<file path="config.mk">
export PLATFORM = asap7
export DESIGN_NAME = useq_ctrl_flat
export DESIGN_NICKNAME = d
export VERILOG_FILES = /design/src/rtl/useq_ctrl_if.sv /design/src/rtl/useq_ctrl.sv /design/src/flat_wrapper.sv
export SDC_FILE = /design/constraint.sdc
export NUM_CORES = 1
export LEC_CHECK = 0
export ABC_CLOCK_PERIOD_IN_PS = 580
export BUFFER_PORTS_ARGS = -buffer_cell BUFx2_ASAP7_75t_R
export CORE_ASPECT_RATIO = 1.2
export CORE_MARGIN = 1
export CORE_UTILIZATION = 60
export CORNER = WC
export CTS_BUF_LIST = BUFx2_ASAP7_75t_R BUFx4_ASAP7_75t_R BUFx8_ASAP7_75t_R
export DETAILED_ROUTE_END_ITERATION = 10
export HOLD_SLACK_MARGIN = 5.0
export PLACE_DENSITY = 0.86
export SYNTH_ARGS = -nofsm -noshare
export SYNTH_HDL_FRONTEND = slang
export SYNTH_SLANG_ARGS = --single-unit
</file>
<file path="constraint.sdc">
# times in ps, capacitances in fF
create_clock -name clk -period 580 [get_ports clk]
set_input_delay 29 -clock clk [delete_from_list [all_inputs] [get_ports clk]]
set_output_delay 29 -clock clk [all_outputs]
set_load 10 [all_outputs]
</file>
<file path="src/rtl/useq_ctrl_if.sv">
// Microsequencer control bundle: instruction fields and flags in, upcreg controls and status out.
interface useq_ctrl_if #(
    parameter int AW = 5,
    parameter int CW = 8
);
    logic          start;
    logic [AW-1:0] upc;
    logic [2:0]    br_op;
    logic [AW-1:0] br_addr;
    logic [1:0]    br_sel;
    logic [3:0]    flags;
    logic          loop_ld;
    logic [CW-1:0] loop_val;
    logic          load_incr;
    logic [AW-1:0] upc_next;
    logic          busy;
    logic          done;
    logic          stack_err;

    modport master (
        output start, upc, br_op, br_addr, br_sel, flags, loop_ld, loop_val,
        input  load_incr, upc_next, busy, done, stack_err
    );

    modport slave (
        input  start, upc, br_op, br_addr, br_sel, flags, loop_ld, loop_val,
        output load_incr, upc_next, busy, done, stack_err
    );
endinterface

</file>
<file path="src/rtl/useq_ctrl.sv">
// Microsequencer controller: decodes the branch field each cycle and steers upcreg
// (load vs. increment), with a return stack, loop counter and start/done handshake.
//
// state | meaning
// IDLE  | after reset, waiting for start; upc held
// RUN   | executing microcode, branch field decoded every cycle
// DONE  | halted (HALT or RET on empty stack); upc held, start relaunches
module useq_ctrl #(
    parameter int            AW         = 5,
    parameter int            DEPTH      = 4,
    parameter int            CW         = 8,
    parameter logic [AW-1:0] START_ADDR = '0
) (
    input logic      clk,
    input logic      reset,
    useq_ctrl_if.slave bus
);

    localparam int IW  = $clog2(DEPTH);
    localparam int SPW = IW + 1;

    typedef enum logic [1:0] {
        S_IDLE = 2'd0,
        S_RUN  = 2'd1,
        S_DONE = 2'd2
    } state_t;

    typedef enum logic [2:0] {
        OP_NEXT  = 3'd0,
        OP_JMP   = 3'd1,
        OP_JCOND = 3'd2,
        OP_CALL  = 3'd3,
        OP_RET   = 3'd4,
        OP_LOOP  = 3'd5,
        OP_WAITC = 3'd6,
        OP_HALT  = 3'd7
    } br_op_t;

    state_t          state_q, state_d;
    logic [SPW-1:0]  sp_q, sp_d;
    logic [CW-1:0]   loop_cnt_q, loop_cnt_d;
    logic            stack_err_q, stack_err_d;
    logic            busy_q, busy_d;
    logic            done_q, done_d;
    logic [AW-1:0]   stack_q [DEPTH];

    logic            load_incr;
    logic [AW-1:0]   upc_next;
    logic            push_en;
    logic [AW-1:0]   push_data;
    logic [IW-1:0]   wr_idx;
    logic [IW-1:0]   rd_idx;
    logic            flag_sel;
    logic            stack_full;
    logic            stack_empty;

    // Stack pointer decode: sp counts entries, so the top lives at sp-1 and the
    // low bits of sp-1 wrap correctly even when sp == DEPTH.
    always_comb begin
        wr_idx      = sp_q[IW-1:0];
        rd_idx      = sp_q[IW-1:0] - IW'(1);
        stack_full  = (sp_q == SPW'(DEPTH));
        stack_empty = (sp_q == '0);
        flag_sel    = bus.flags[bus.br_sel];
    end

    // Next-state and upcreg steering; default is hold (load current upc).
    always_comb begin
        state_d     = state_q;
        sp_d        = sp_q;
        loop_cnt_d  = loop_cnt_q;
        stack_err_d = stack_err_q;
        load_incr   = 1'b1;
        upc_next    = bus.upc;
        push_en     = 1'b0;
        push_data   = bus.upc + AW'(1);

        unique case (state_q)
            S_IDLE, S_DONE: begin
                if (bus.start) begin
                    upc_next    = START_ADDR;
                    state_d     = S_RUN;
                    sp_d        = '0;
                    stack_err_d = 1'b0;
                end
            end
            S_RUN: begin
                unique case (bus.br_op)
                    OP_NEXT:  load_incr = 1'b0;
                    OP_JMP:   upc_next = bus.br_addr;
                    OP_JCOND: begin
                        if (flag_sel) upc_next  = bus.br_addr;
                        else          load_incr = 1'b0;
                    end
                    OP_CALL: begin
                        // Overflow drops the push but the jump still happens.
                        if (stack_full) begin
                            stack_err_d = 1'b1;
                        end else begin
                            push_en = 1'b1;
                            sp_d    = sp_q + SPW'(1);
                        end
                        upc_next = bus.br_addr;
                    end
                    OP_RET: begin
                        if (stack_empty) begin
                            stack_err_d = 1'b1;
                            state_d     = S_DONE;
                        end else begin
                            upc_next = stack_q[rd_idx];
                            sp_d     = sp_q - SPW'(1);
                        end
                    end
                    OP_LOOP: begin
                        if (loop_cnt_q != '0) begin
                            loop_cnt_d = loop_cnt_q - CW'(1);
                            upc_next   = bus.br_addr;
                        end else begin
                            load_incr = 1'b0;
                        end
                    end
                    OP_WAITC: begin
                        if (flag_sel) load_incr = 1'b0;
                    end
                    OP_HALT:  state_d = S_DONE;
                    default:  load_incr = 1'b1;
                endcase
            end
            default: state_d = S_IDLE;
        endcase

        // An explicit load overrides any same-cycle LOOP decrement.
        if (bus.loop_ld) loop_cnt_d = bus.loop_val;

        busy_d = (state_d == S_RUN);
        done_d = (state_d == S_DONE);
    end

    // Control state, stack pointer, loop counter and registered status flags.
    always_ff @(posedge clk or posedge reset) begin
        if (reset) begin
            state_q     <= S_IDLE;
            sp_q        <= '0;
            loop_cnt_q  <= '0;
            stack_err_q <= 1'b0;
            busy_q      <= 1'b0;
            done_q      <= 1'b0;
        end else begin
            state_q     <= state_d;
            sp_q        <= sp_d;
            loop_cnt_q  <= loop_cnt_d;
            stack_err_q <= stack_err_d;
            busy_q      <= busy_d;
            done_q      <= done_d;
        end
    end

    // Return-stack storage; contents need no reset since sp gates every read.
    always_ff @(posedge clk) begin
        if (push_en) stack_q[wr_idx] <= push_data;
    end

    assign bus.load_incr = load_incr;
    assign bus.upc_next  = upc_next;
    assign bus.busy      = busy_q;
    assign bus.done      = done_q;
    assign bus.stack_err = stack_err_q;

endmodule

</file>
<file path="src/flat_wrapper.sv">
// flat-port wrapper written by rule: the top's interface ports become plain ports
module useq_ctrl_flat 
#(
    parameter int            AW         = 5,
    parameter int            DEPTH      = 4,
    parameter int            CW         = 8,
    parameter logic [AW-1:0] START_ADDR = '0
)
  (clk, reset, bus_start, bus_upc, bus_br_op, bus_br_addr, bus_br_sel, bus_flags, bus_loop_ld, bus_loop_val, bus_load_incr, bus_upc_next, bus_busy, bus_done, bus_stack_err);
  useq_ctrl_if #(.AW(AW), .CW(CW)) bus_i ();
  input logic clk;
  input logic reset;
  input wire logic [$bits(bus_i.start)-1:0] bus_start;
  input wire logic [$bits(bus_i.upc)-1:0] bus_upc;
  input wire logic [$bits(bus_i.br_op)-1:0] bus_br_op;
  input wire logic [$bits(bus_i.br_addr)-1:0] bus_br_addr;
  input wire logic [$bits(bus_i.br_sel)-1:0] bus_br_sel;
  input wire logic [$bits(bus_i.flags)-1:0] bus_flags;
  input wire logic [$bits(bus_i.loop_ld)-1:0] bus_loop_ld;
  input wire logic [$bits(bus_i.loop_val)-1:0] bus_loop_val;
  output wire logic [$bits(bus_i.load_incr)-1:0] bus_load_incr;
  output wire logic [$bits(bus_i.upc_next)-1:0] bus_upc_next;
  output wire logic [$bits(bus_i.busy)-1:0] bus_busy;
  output wire logic [$bits(bus_i.done)-1:0] bus_done;
  output wire logic [$bits(bus_i.stack_err)-1:0] bus_stack_err;
  assign bus_i.start = bus_start;
  assign bus_i.upc = bus_upc;
  assign bus_i.br_op = bus_br_op;
  assign bus_i.br_addr = bus_br_addr;
  assign bus_i.br_sel = bus_br_sel;
  assign bus_i.flags = bus_flags;
  assign bus_i.loop_ld = bus_loop_ld;
  assign bus_i.loop_val = bus_loop_val;
  assign bus_load_incr = bus_i.load_incr;
  assign bus_upc_next = bus_i.upc_next;
  assign bus_busy = bus_i.busy;
  assign bus_done = bus_i.done;
  assign bus_stack_err = bus_i.stack_err;
  useq_ctrl #(.AW(AW), .DEPTH(DEPTH), .CW(CW), .START_ADDR(START_ADDR)) u_core (.clk(clk), .reset(reset), .bus(bus_i));
endmodule
</file>
# Word-level counts from Yosys, hierarchy flattened
# Memories as Yosys holds them, arrays and structs flattened.
# Cells that the tools add are included.
[totals]
ramBits = 20
out_inout_bits = 9
n_memories = 1
in_bits = 31
register_bits = 16
word_cells = 80
[op_classes]
n_eq_ne = 18
reduce_logical = 13
order_cmp = 1
add_sub_neg = 5
n_mux = 36
[memory_table]
columns = ["name", "depth", "word_bits", "rd", "rd_clocked_by_memory_dff", "wr", "line_no", "source"]
rows = [
  ["u_core.stack_q", 4, 5, 1, 0, 1, "useq_ctrl.sv:45", "logic [AW-1:0] stack_q [DEPTH];"],
]
[op_table]
columns = ["cell", "n"]
rows = [
  ["8-bit two-way mux", 4],
  ["5-bit two-way mux", 4],
  ["5-bit case mux with 4 select lines", 1],
  ["3-bit equality test, second input constant", 5],
  ["1-bit two-way mux", 13],
  ["3-bit case mux with 2 select lines", 2],
  ["5-bit case mux with 2 select lines", 1],
  ["5-bit AND reduction", 2],
  ["3-bit two-way mux", 3],
  ["3-bit inequality test, second input constant", 3],
  ["2-bit case mux with 2 select lines", 2],
  ["2-bit nonzero test", 4],
  ["8-bit nonzero test", 1],
  ["8-bit by 1-bit subtractor with 8-bit output, second input constant", 1],
  ["3-bit by 2-bit equality test with 1-bit output, second input constant", 2],
  ["3-bit logical NOT", 2],
  ["3-bit by 2-bit inequality test with 1-bit output, second input constant", 2],
  ["5-bit by 1-bit adder with 5-bit output, second input constant", 1],
  ["2-bit by 1-bit equality test with 1-bit output, second input constant", 2],
  ["2-bit equality test, second input constant", 2],
  ["2-bit two-way mux", 2],
  ["1-bit case mux with 2 select lines", 2],
  ["1-bit case mux with 4 select lines", 1],
  ["2-bit OR reduction", 2],
  ["9 further kinds", 9],
]

# Longest topological paths before layout
# Gate-level depths: netlist of run 1.
[depth]
ltp_word = 6
depth_mapped = 7
mapped_depth_nobuf = 5

# Least setup slack after synthesis of run 1
# Ideal clock, no wire load.
[synth_path]
path_kind = "register to register"
from = "reg, netlist name u_core.bus.busy"
to = "reg u_core.sp_q[1]"
t_required_ps = 542.6
arrival_time_ps = 387.1
setup_time_ps = 37.4
path_buffers = 1
period_less_slack_ps = 424.5
slack_ps = 155.5
path_stages_with_launch = 7
cell_sequence = "DFFASRHQNx1 -> INVx3 -> AND5x2 -> BUFx12f -> NOR3x2 -> OR5x1 -> OAI21x1"
[synth_rtl]
columns = ["item", "line_no", "source"]
rows = [
  ["end signal, assigned", "useq_ctrl.sv:150", "sp_q <= sp_d;"],
  ["end, declared", "useq_ctrl.sv:40", "logic [SPW-1:0] sp_q, sp_d;"],
]

# Worst setup path in the final report of run 1
[layout_path]
from = "reg u_core.sp_q[0]"
to = "out bus_upc_next[1]"
[layout_via]
elab_chain_len = 5
word_cells_on_any_way = 6
classes_between = "1 x add/sub; 3 x mux; 1 x reduce/logical; 1 x memory"
[layout_rtl]
columns = ["item", "line_no", "source"]
rows = [
  ["2-bit by 1-bit subtractor with 2-bit output", "useq_ctrl.sv:61", "rd_idx = sp_q[IW-1:0] - IW'(1);"],
  ["memory 4 x 5 bit", "--", ""],
  ["5-bit two-way mux *", "useq_ctrl.sv:106", "if (stack_empty) begin"],
  ["5-bit case mux with 4 select lines *", "useq_ctrl.sv:88", "unique case (bus.br_op)"],
  ["5-bit case mux with 2 select lines *", "useq_ctrl.sv:78", "unique case (state_q)"],
  ["end, declared", "flat_wrapper.sv:22", "output wire logic [$bits(bus_i.upc_next)-1:0] bus_upc_next;"],
]
# Every way passes the cells marked *; elsewhere a longest branch is shown, timed or not.

==> results.txt, run 1 <==
Status - finished, final reports clean
Sw Share - 42.4%
Routed Antenna Nets - 0
CP bufs+invs - 2
Drt total wl - 675 um
Wire per inst - 1.69 um
Reg2reg end - u_core.stack_q[1][4]$_DFFE_PP_
Rel. slew slack - 42.7%
First-pass iteration count of the detailed router - 4
Worst EP arrival - 523 ps
Clock Root Buffer - BUFx2
R2R setup slack - 141 ps
Leak Pwr - 432 nW
Clock group share of total power - 10.3%
Drt drc - 0
Layout area overhead - 18.9%
Core area - 56.4 um^2
I/O pin count - 40
Syn Std Cell Area - 35.3 um^2
Die W - 9.00 um
Power Total - 0.287 mW
Vias in the first global route - 2601
Net Switching - 0.121 mW
Nets - 370
Pwr Density - 6840 mW/mm^2
M4 wire length - 40 um
Worst slew pin tran - 183 ps
Maxcap violations - 0
CTS clk-pin slew, worst paths - 58 ps
DP Cell Count - 362
First-pass GRT wire length - 1120 um
Via/cell ratio - 6.53
Worst setup path end - bus_upc_next[1]
M3 wire len - 380 um
Cell family with the largest share of critical-path delay - compound AO/OA/AOI/OAI gates
P_int - 0.165 mW
RR Startpoint - u_core.bus.busy$_DFF_PP0_
Post-layout util - 74.3%
Starting Density - 62.5%
Critical Path Sink Type - primary output
Std-Cell Rows - 30
Final-report hold violation count - 0
Final Setup Violations - 0
Clock Latency Late Sink - 80 ps
Final std cells w/o fill - 400
H-tree depth - 2
CP Depth - 6
Sequential-to-total area share from yosys stat - 31.6%
DP Wirelength - 524 um
Final Cell Area - 41.9 um^2
Post_cts resized - 0
Clk_skew - 8.89 ps
Largest net degree at the start of global routing - 17
Diode count - 0
Gate power share - 52.8%
Yosys warning count - 1
Synth top area share - 16.5%
DIE HEIGHT - 10.4 um
Gp weighted congestion - 0.550
Unrepaired setup endpoints after global routing - no
Yosys top cell by area - DFFHQNx1
Critical path class - flop to primary output
Async SR Flop Fraction - 41.2%
Max-slew violations - 0
Worst path required time - 551 ps
Crit Path Max Fanout - 7
Ranking of synthesized cells by area - DFFHQNx1 17%, DFFASRHQNx1 15%, NAND2x1 6.5%, AOI21x1 5.3%, OA211x2 5.3%
Hold WC Path Type - input pin to asynchronous set/reset pin
Tot GR Track Use - 9.41%
Die ar. - 93.5 um^2
Clock sink total - 34
PortBufs - 39
Final Worst Setup Slack - 27.8 ps
Number of distinct library cells after synthesis - 42
Critical Path, Cell by Cell - BUFx2, OA211x2, OR3x1, OA211x2, AO211x2, BUFx2
WL M2 - 222 um
Worst slack, placed - 96.7 ps
CTS Buf Count - 5
Reg power frac - 36.9%
Fin crit share - 95.2%
CTS tree - built
Max rail drop VDD - 1.85 mV
Setup tns final - 0 ps
Share of layout cells above drive strength 1 - 45.9%
CTS max path bufs - 2
Slowest CP cell - DFFASRHQNx1
Critical path launch point type - flop
GRT Residual Overflow - 0
Final min period - 552 ps
Via count - 2611
Critical path launch point - u_core.sp_q[0]$_DFFE_PP0P_
Placed Area - 39.1 um^2
Post-synthesis sequential element count - 34
Min Hold Slack - 9.59 ps
Prevailing post-synth register cell - DFFHQNx1
Largest stage delay on the critical path - 132 ps
Initial DRC Count - 79
Syn Area/Cell - 0.135 um^2
Worst Reg-to-Reg Cells - 4
Post-Syn Instances - 261
Fmax - 1810 MHz
-- registers in the layout, indices dropped and copies added, names as in the netlist --
register              cells
u_core.stack_q           20
u_core.loop_cnt_q         8
u_core.sp_q               3
u_core.bus.busy           1
u_core.bus.done           1
u_core.bus.stack_err      1
-- layout by cell type (no fill, tap or decap), drive strengths merged, types with 14 or more instances in the layout --
master     instances
DFFASRHQN         14
INV               25
AOI21             16
TIEHI             14
BUF               76
DFFHQN            20
AND3              19
AND2              20
OA211             16
NAND2             27
-- kinds of logic after synthesis --
kind of cell	after synthesis	synth area share (%)
AND/OR/NAND/NOR	102	28.2
AO/OA/AOI/OAI	76	26.8
buffers and inverters	35	7.36
flip-flops	34	31.6
XOR/XNOR	13	6.00
other	1	0.124
-- worst min path at each step --
stage | end | slack [ps] | depth (start not counted)
after floorplan | u_core.loop_cnt_q[0]$_DFFE_PP0P_ | 35 | 2
after global placement | u_core.loop_cnt_q[0]$_DFFE_PP0P_ | 61 | 3
after detailed placement | u_core.loop_cnt_q[4]$_DFFE_PP0P_ | 62 | 3
after CTS | u_core.sp_q[0]$_DFFE_PP0P_ | 10 | 3
after global routing | u_core.sp_q[0]$_DFFE_PP0P_ | 11 | 3
final | u_core.sp_q[0]$_DFFE_PP0P_ | 10 | 3
-- routing by layer --
layer / share of wire, % / global-route usage (%)
M3: 56 / 21.4
M4: 5.9 / 3.11
M2: 33 / 17.7
M5: 4.7 / 2.99
M6: 0 / 0
M7: 0 / 0
-- worst min-delay path, delay by kind of cell --
kind	cells	cell delay, ps
buf+inv	3	121
-- final cells by class --
class	count	area, um^2
Clock buffer	5	0.365
Clock inverter	3	0.248
Fill cell	295	14.5
Inverter	22	1.12
Multi-Input combinational cell	191	21.5
Sequential cell	34	11.1
Tap cell	60	1.75
Tie cell	14	0.612
Timing Repair Buffer	71	5.21
-- power groups by stage --
stage               Sequential (mW)  Clock [mW]  Combinational [mW]
global route                  0.107      0.0314               0.158
CTS                           0.106      0.0293               0.151
detailed placement            0.110           0               0.143
floorplan                     0.105           0               0.131
global placement              0.109           0               0.142
finish                        0.106      0.0296               0.151
-- what timing repair did --
action | in CTS | in global routing
hold endpoints to repair | 26 | 0
setup buffers | 4 | 0
hold buffers | 26 | 0
setup endpoints to repair | 4 | 0
-- cells in the mapped netlist (2+ instances only) --
cell type    number
AOI22x1           2
AND3x1           19
OAI22x1           2
OA211x2          16
DFFASRHQNx1      14
AO21x1            6
AOI21x1          16
INVx1            18
OR4x1             3
AND4x1            4
OR3x1             8
OA21x2           12
BUFx4f            2
XOR2x2            4
AOI211x1          3
AND5x1            3
XNOR2x2           7
AO211x2           5
NOR2x1            9
BUFx2             5
AND5x2            2
DFFHQNx1         20
OAI21x1          12
AND2x2           20
NAND2x1          26
OR2x2             2
XOR2x1            2
BUFx6f            3
BUFx3             2
INVx5             2
(Power assumes the default switching activity.)
==> run 2: changes to the inputs <==
--- a/config.mk
+++ b/config.mk
@@ -9,12 +9,12 @@
 export BUFFER_PORTS_ARGS = -buffer_cell BUFx2_ASAP7_75t_R
 export CORE_ASPECT_RATIO = 1.2
 export CORE_MARGIN = 1
-export CORE_UTILIZATION = 60
+export CORE_UTILIZATION = 55
 export CORNER = WC
 export CTS_BUF_LIST = BUFx2_ASAP7_75t_R BUFx4_ASAP7_75t_R BUFx8_ASAP7_75t_R
 export DETAILED_ROUTE_END_ITERATION = 10
 export HOLD_SLACK_MARGIN = 5.0
-export PLACE_DENSITY = 0.86
+export PLACE_DENSITY = 0.81
 export SYNTH_ARGS = -nofsm -noshare
 export SYNTH_HDL_FRONTEND = slang
 export SYNTH_SLANG_ARGS = --single-unit
==> results.txt, run 2 (synthesized netlist as in run 1, its figures left out) <==
Biggest register - u_core.stack_q (unchanged)
Worst Reg-to-Reg Cells - 4 (unchanged)
Final min period - 552 ps (about the same)
Std-Cell Rows - 32 (was 30)
Largest net degree at the start of global routing - 20 (was 17)
Sequential Area - 11.1 um^2 (unchanged)
Core area - 62.5 um^2 (was 56.4 um^2)
Worst EP arrival - 523 ps (about the same)
Clock Root Buffer - BUFx2 (unchanged)
Fmax - 1810 MHz (about the same)
Crit Path Max Fanout - 19 (was 7)
Worst slew pin tran - 198 ps (was 183 ps)
DIE HEIGHT - 10.8 um (was 10.4 um)
R2R setup slack - 136 ps (was 141 ps)
Drt drc - 0 (unchanged)
Routed Antenna Nets - 0 (unchanged)
Die W - 9.31 um (was 9.00 um)
Max reg flops - 20 (unchanged)
Most frequent cells in the layout - 72 x BUFx2, 26 x NAND2x1, 20 x AND2x2, 20 x DFFHQNx1, 18 x AND3x1 (was 74 x BUFx2, 26 x NAND2x1, 20 x AND2x2, 20 x DFFHQNx1, 19 x AND3x1)
Rel. slew slack - 38.1% (was 42.7%)
CTS Buf Count - 5 (unchanged)
Nets - 369 (was 370)
Drt total wl - 702 um (was 675 um)
Max rail drop VDD - 1.73 mV (was 1.85 mV)
Min Hold Slack - 15.2 ps (was 9.59 ps)
Die ar. - 100 um^2 (was 93.5 um^2)
Final-report hold violation count - 0 (unchanged)
H-tree depth - 2 (unchanged)
CTS max path bufs - 2 (unchanged)
Diode count - 0 (unchanged)
Final Setup Violations - 0 (unchanged)
Layout area overhead - 19.6% (was 18.9%)
Share of layout cells above drive strength 1 - 46.3% (was 45.9%)
Critical Path Sink Type - primary output (unchanged)
Critical path launch point type - flop (unchanged)
Top Registers - u_core.stack_q: 20 flops, u_core.loop_cnt_q: 8 flops, u_core.sp_q: 3 flops (unchanged)
Vias in the first global route - 2557 (was 2601)
CTS tree - built (unchanged)
Max-slew violations - 0 (unchanged)
Leak Pwr - 437 nW (was 432 nW)
PortBufs - 39 (unchanged)
Final Cell Area - 42.2 um^2 (was 41.9 um^2)
Via/cell ratio - 6.73 (was 6.53)
Fillers - 329 (was 295)
Fin crit share - 95.3% (was 95.2%)
Clock Latency Late Sink - 79 ps (was 80 ps)
RR Startpoint - u_core.bus.busy$_DFF_PP0_ (unchanged)
Setup tns final - 0 ps (unchanged)
Status - finished, final reports clean (unchanged)
Clock sink total - 34 (unchanged)
GRT Residual Overflow - 0 (unchanged)
Via count - 2712 (was 2611)
Tot GR Track Use - 8.85% (was 9.41%)
DP Wirelength - 528 um (was 524 um)
Most common cell after layout, fill and taps aside - BUFx2 (unchanged)
Multi-input logic area - 21.6 um^2 (was 21.5 um^2)
Worst path required time - 551 ps (about the same)
Clk_skew - 7.96 ps (was 8.89 ps)
Placed Area - 39.2 um^2 (was 39.1 um^2)
Critical path class - flop to primary output (unchanged)
Post-layout util - 67.5% (was 74.3%)
First-pass GRT wire length - 1140 um (was 1120 um)
Pwr Density - 6890 mW/mm^2 (was 6840 mW/mm^2)
I/O pin count - 40 (unchanged)
First-pass iteration count of the detailed router - 4 (unchanged)
Gp weighted congestion - 0.553 (was 0.550)
Initial DRC Count - 53 (was 79)
Unrepaired setup endpoints after global routing - no (unchanged)
Maxcap violations - 0 (unchanged)
CTS clk-pin slew, worst paths - 57 ps (was 58 ps)
Wire per inst - 1.74 um (was 1.69 um)
Starting Density - 56.4% (was 62.5%)
Hold WC Path Type - input pin to asynchronous set/reset pin (unchanged)
Reg2reg end - u_core.stack_q[1][3]$_DFFE_PP_ (was u_core.stack_q[1][4]$_DFFE_PP_)
==> run 2: per-layer routing <==
metal | GRT usage (%) | wire (um) | vias to the layer above
M5 | 2.38 | 17 | 0
M4 | 2.93 | 75 | 19
M1 | - | - | 1051
M7 | 0 | 0 | -
M2 | 18.2 | 241 | 1470
M3 | 19.3 | 367 | 172
M6 | 0 | 0 | 0
==> run 2: where the power goes <==
group	leakage (nW)	switching (mW)	internal, mW
Sequential	97.2	0.0177	0.0875
Clock	10.5	0.0195	0.0127
Combinational	329	0.0840	0.0689
==> run 2: metrics by stage <==
stage                     setup WS, ps  power [mW]  std cells
after floorplan                    155       0.236        274
after global placement            95.0       0.251        366
after detailed placement          88.0       0.253        366
after CTS                         11.7       0.290        403
after global routing              5.74       0.300        403
final                             27.5       0.291        403
==> run 2: layout make-up <==
type / instances / share of cell area (%)
inverter: 22 / 2.70
sequential: 34 / 26.4
tie: 14 / 1.45
clock buffer: 6 / 1.28
timing repair buffer: 70 / 12.2
tap: 64 / 4.42
clock inverter: 2 / 0.380
multi-input combinational: 191 / 51.2
==> run 2: worst max-delay path: stages, from the launching register on <==
cell and delay [ps]:
DFFASRHQNx1 88, BUFx2 75, OR2x6 66, NOR2x1 18, OR3x1 46, OA211x2 55, AO211x2 38, BUFx2 54
==> run 2: repair_timing <==
item,CTS,global route
hold buffers,26,0
gates resized for setup,0,3
endpoints found under the setup margin,4,4
cloned,0,0
hold endpoints to repair,26,0
setup buffers,3,0
==> run 2: how the worst max path moves through the flow <==
stage | from | endpoint | slack, ps | cells after the start
6_report | u_core.sp_q[1]$_DFFE_PP0P_ | bus_upc_next[0] | 28 | 7
5_1_grt | u_core.sp_q[1]$_DFFE_PP0P_ | bus_upc_next[0] | 6 | 7
4_1_cts | u_core.sp_q[1]$_DFFE_PP0P_ | bus_upc_next[0] | 12 | 7
3_5_place_dp | u_core.sp_q[0]$_DFFE_PP0P_ | bus_upc_next[0] | 88 | 5
3_3_place_gp | u_core.sp_q[0]$_DFFE_PP0P_ | bus_upc_next[0] | 95 | 5
2_1_floorplan | u_core.bus.busy$_DFF_PP0_ | u_core.sp_q[1]$_DFFE_PP0P_ | 155 | 6
==> run 3: changes to the inputs <==
--- a/config.mk
+++ b/config.mk
@@ -9,12 +9,14 @@
 export BUFFER_PORTS_ARGS = -buffer_cell BUFx2_ASAP7_75t_R
 export CORE_ASPECT_RATIO = 1.2
 export CORE_MARGIN = 1
-export CORE_UTILIZATION = 55
+export CORE_UTILIZATION = 30
 export CORNER = WC
 export CTS_BUF_LIST = BUFx2_ASAP7_75t_R BUFx4_ASAP7_75t_R BUFx8_ASAP7_75t_R
 export DETAILED_ROUTE_END_ITERATION = 10
+export GPL_TIMING_DRIVEN = 1
 export HOLD_SLACK_MARGIN = 5.0
-export PLACE_DENSITY = 0.81
+export PLACE_DENSITY = 0.51
+export RECOVER_POWER = 100
 export SYNTH_ARGS = -nofsm -noshare
 export SYNTH_HDL_FRONTEND = slang
 export SYNTH_SLANG_ARGS = --single-unit
==> results.txt, run 3 (synthesized netlist as in run 1, its figures left out) <==
Reg power frac - 36.7% (was 36.2%)
Drt total wl - 760 um (was 702 um)
Die ar. - 165 um^2 (was 100 um^2)
Clock group share of total power - 11.6% (was 11.1%)
Worst path required time - 551 ps (about the same)
CP dominant cell by count - BUFx2 (unchanged)
Hold WC Path Type - input pin to flop (was input pin to asynchronous set/reset pin)
Std-Cell Rows - 43 (was 32)
Largest stage delay on the critical path - 94 ps (was 88 ps)
Max-slew violations - 0 (unchanged)
M2 Track Usage GR - 13.3% (was 18.2%)
Clock Root Buffer - BUFx4 (was BUFx2)
First-pass iteration count of the detailed router - 3 (was 4)
M4 GRT Util - 2.03% (was 2.93%)
Via/cell ratio - 6.05 (was 6.73)
M3 wire len - 373 um (was 367 um)
Most common cell after layout, fill and taps aside - BUFx2 (unchanged)
Final Setup Violations - 0 (unchanged)
I/O pin count - 40 (unchanged)
Sw Share - 41.7% (about the same)
Clock Latency Late Sink - 80 ps (was 79 ps)
Worst EP arrival - 534 ps (was 523 ps)
Biggest register - u_core.stack_q (unchanged)
CP bufs+invs - 3 (was 2)
Drt drc - 0 (unchanged)
Final-report hold violation count - 0 (unchanged)
Final min period - 563 ps (was 552 ps)
Gate power share - 51.7% (was 52.7%)
Critical path launch point type - flop (unchanged)
Status - finished, final reports clean (unchanged)
Clock sink total - 34 (unchanged)
Worst Reg-to-Reg Cells - 4 (unchanged)
P_int - 0.167 mW (was 0.169 mW)
Core area - 114 um^2 (was 62.5 um^2)
Gp weighted congestion - 0.556 (was 0.553)
Diode count - 0 (unchanged)
Wire per inst - 1.81 um (was 1.74 um)
Min Hold Slack - 9.42 ps (was 15.2 ps)
Tot GR Track Use - 5.93% (was 8.85%)
Share of layout cells above drive strength 1 - 43.9% (was 46.3%)
Starting Density - 30.9% (was 56.4%)
Die W - 11.9 um (was 9.31 um)
Routed Antenna Nets - 0 (unchanged)
WL M2 - 320 um (was 241 um)
Rel. slew slack - 36.8% (was 38.1%)
Largest net degree at the start of global routing - 17 (was 20)
Top Registers - u_core.stack_q: 20 flops, u_core.loop_cnt_q: 8 flops, u_core.sp_q: 3 flops (unchanged)
Critical path class - flop to primary output (unchanged)
DIE HEIGHT - 13.9 um (was 10.8 um)
Vias in the first global route - 2482 (was 2557)
CTS tree - built (unchanged)
Leak Pwr - 426 nW (was 437 nW)
Setup tns final - 0 ps (unchanged)
Critical Path, Cell by Cell - BUFx2, BUFx2, OA211x2, OR3x1, OA211x2, AO211x2, BUFx2 (was BUFx2, OR2x6, NOR2x1, OR3x1, OA211x2, AO211x2, BUFx2)
CTS Buf Count - 5 (unchanged)
First-pass GRT wire length - 1230 um (was 1140 um)
Critical Path Sink Type - primary output (unchanged)
M4 wire length - 46 um (was 75 um)
Unrepaired setup endpoints after global routing - no (unchanged)
Worst slew pin tran - 202 ps (was 198 ps)
Clk_skew - 4.64 ps (was 7.96 ps)
CTS clk-pin slew, worst paths - 34 ps (was 57 ps)
Layout area overhead - 19.7% (was 19.6%)
Net Switching - 0.120 mW (was 0.121 mW)
Slowest CP cell - DFFASRHQNx1 (unchanged)
CTS max path bufs - 2 (unchanged)
Pwr Density - 6820 mW/mm^2 (was 6890 mW/mm^2)
M3 capacity usage during global routing - 11.9% (was 19.3%)
Nets - 365 (was 369)
Fmax - 1780 MHz (was 1810 MHz)
GRT Residual Overflow - 0 (unchanged)
Crit Path Max Fanout - 11 (was 19)
Most frequent cells in the layout - 65 x BUFx2, 26 x NAND2x1, 20 x AND2x2, 20 x DFFHQNx1 (was 72 x BUFx2, 26 x NAND2x1, 20 x AND2x2, 20 x DFFHQNx1, 18 x AND3x1)
Initial DRC Count - 78 (was 53)
PortBufs - 39 (unchanged)
DP Wirelength - 596 um (was 528 um)
Maxcap violations - 0 (unchanged)
Cell family with the largest share of critical-path delay - buffers and inverters (was simple AND/OR/NAND/NOR gates)
Max reg flops - 20 (unchanged)
CP Depth - 7 (unchanged)
GRT busiest layer - M2 (was M3)
Via count - 2547 (was 2712)
H-tree depth - 2 (unchanged)
Max rail drop VDD - 2.13 mV (was 1.73 mV)
Fin crit share - 97.0% (was 95.3%)
Hold Crit Depth - 2
-- run 3: worst paths after layout --
kind,startpoint,end,slack [ps]
hold / removal,bus_loop_ld,u_core.loop_cnt_q[0]$_DFFE_PP0P_,9
min in group asynchronous,reset,u_core.loop_cnt_q[0]$_DFFE_PP0P_,21
hold reg to reg,u_core.stack_q[2][4]$_DFFE_PP_,u_core.stack_q[2][4]$_DFFE_PP_,81
max in group asynchronous,reset,u_core.bus.busy$_DFF_PP0_,516
setup reg to reg,u_core.bus.busy$_DFF_PP0_,u_core.stack_q[1][0]$_DFFE_PP_,72
setup / recovery,u_core.sp_q[0]$_DFFE_PP0P_,bus_upc_next[1],17
-- run 3: timing repair --
item | CTS | global route
hold buffers | 24 | 0
hold endpoints to repair | 24 | 0
setup buffers | 0 | 1
gates resized for setup | 0 | 2
setup endpoints to repair | 0 | 4
-- run 3: layer usage --
metal / part of all wire (%) / vias to the layer above
M1: - / 1044
M2: 42 / 1398
M3: 49 / 89
M4: 6.1 / 16
M5: 2.5 / 0
M6: 0 / 0
M7: 0 / -
-- run 3: power groups by stage --
stage	clock [mW]	sequential, mW	combinational, mW
detailed placement	0	0.110	0.144
global placement	0	0.110	0.144
floorplan	0	0.105	0.131
global route	0.0360	0.107	0.156
CTS	0.0341	0.108	0.147
finish	0.0335	0.106	0.149
-- run 3: final cells by class --
class                      instances  area [um^2]
timing repair buffer              66         4.86
sequential                        34         11.1
multi-input combinational        191         21.3
inverter                          22         1.09
tap                               86         2.51
clock buffer                       5        0.510
fill                             593         71.9
clock inverter                     3        0.204
tie                               14        0.612
-- run 3: per-stage QoR --
| stage | setup slack, ps | total power [mW] | utilization [%] | instance area (um^2) | instances |
|---|---|---|---|---|---|
| 6_report | 17.3 | 0.288 | 37.0 | 42.2 | 421 |
| 5_1_grt | 2.17 | 0.299 | 37.0 | 42.2 | 421 |
| 4_1_cts | 2.26 | 0.289 | 37.1 | 42.3 | 420 |
| 3_5_place_dp | 98.0 | 0.254 | 34.9 | 39.8 | 388 |
| 3_3_place_gp | 100 | 0.254 | 34.9 | 39.8 | 388 |
| 2_1_floorplan | 155 | 0.236 | - | 35.8 | 274 |
-- run 3: worst reg2reg max path, delay by kind of cell, from the launching register on --
family	cells	stage delay (ps)
buffers and inverters	1	53
flip-flops	1	114
AO/OA/AOI/OAI	1	61
AND/OR/NAND/NOR	2	261
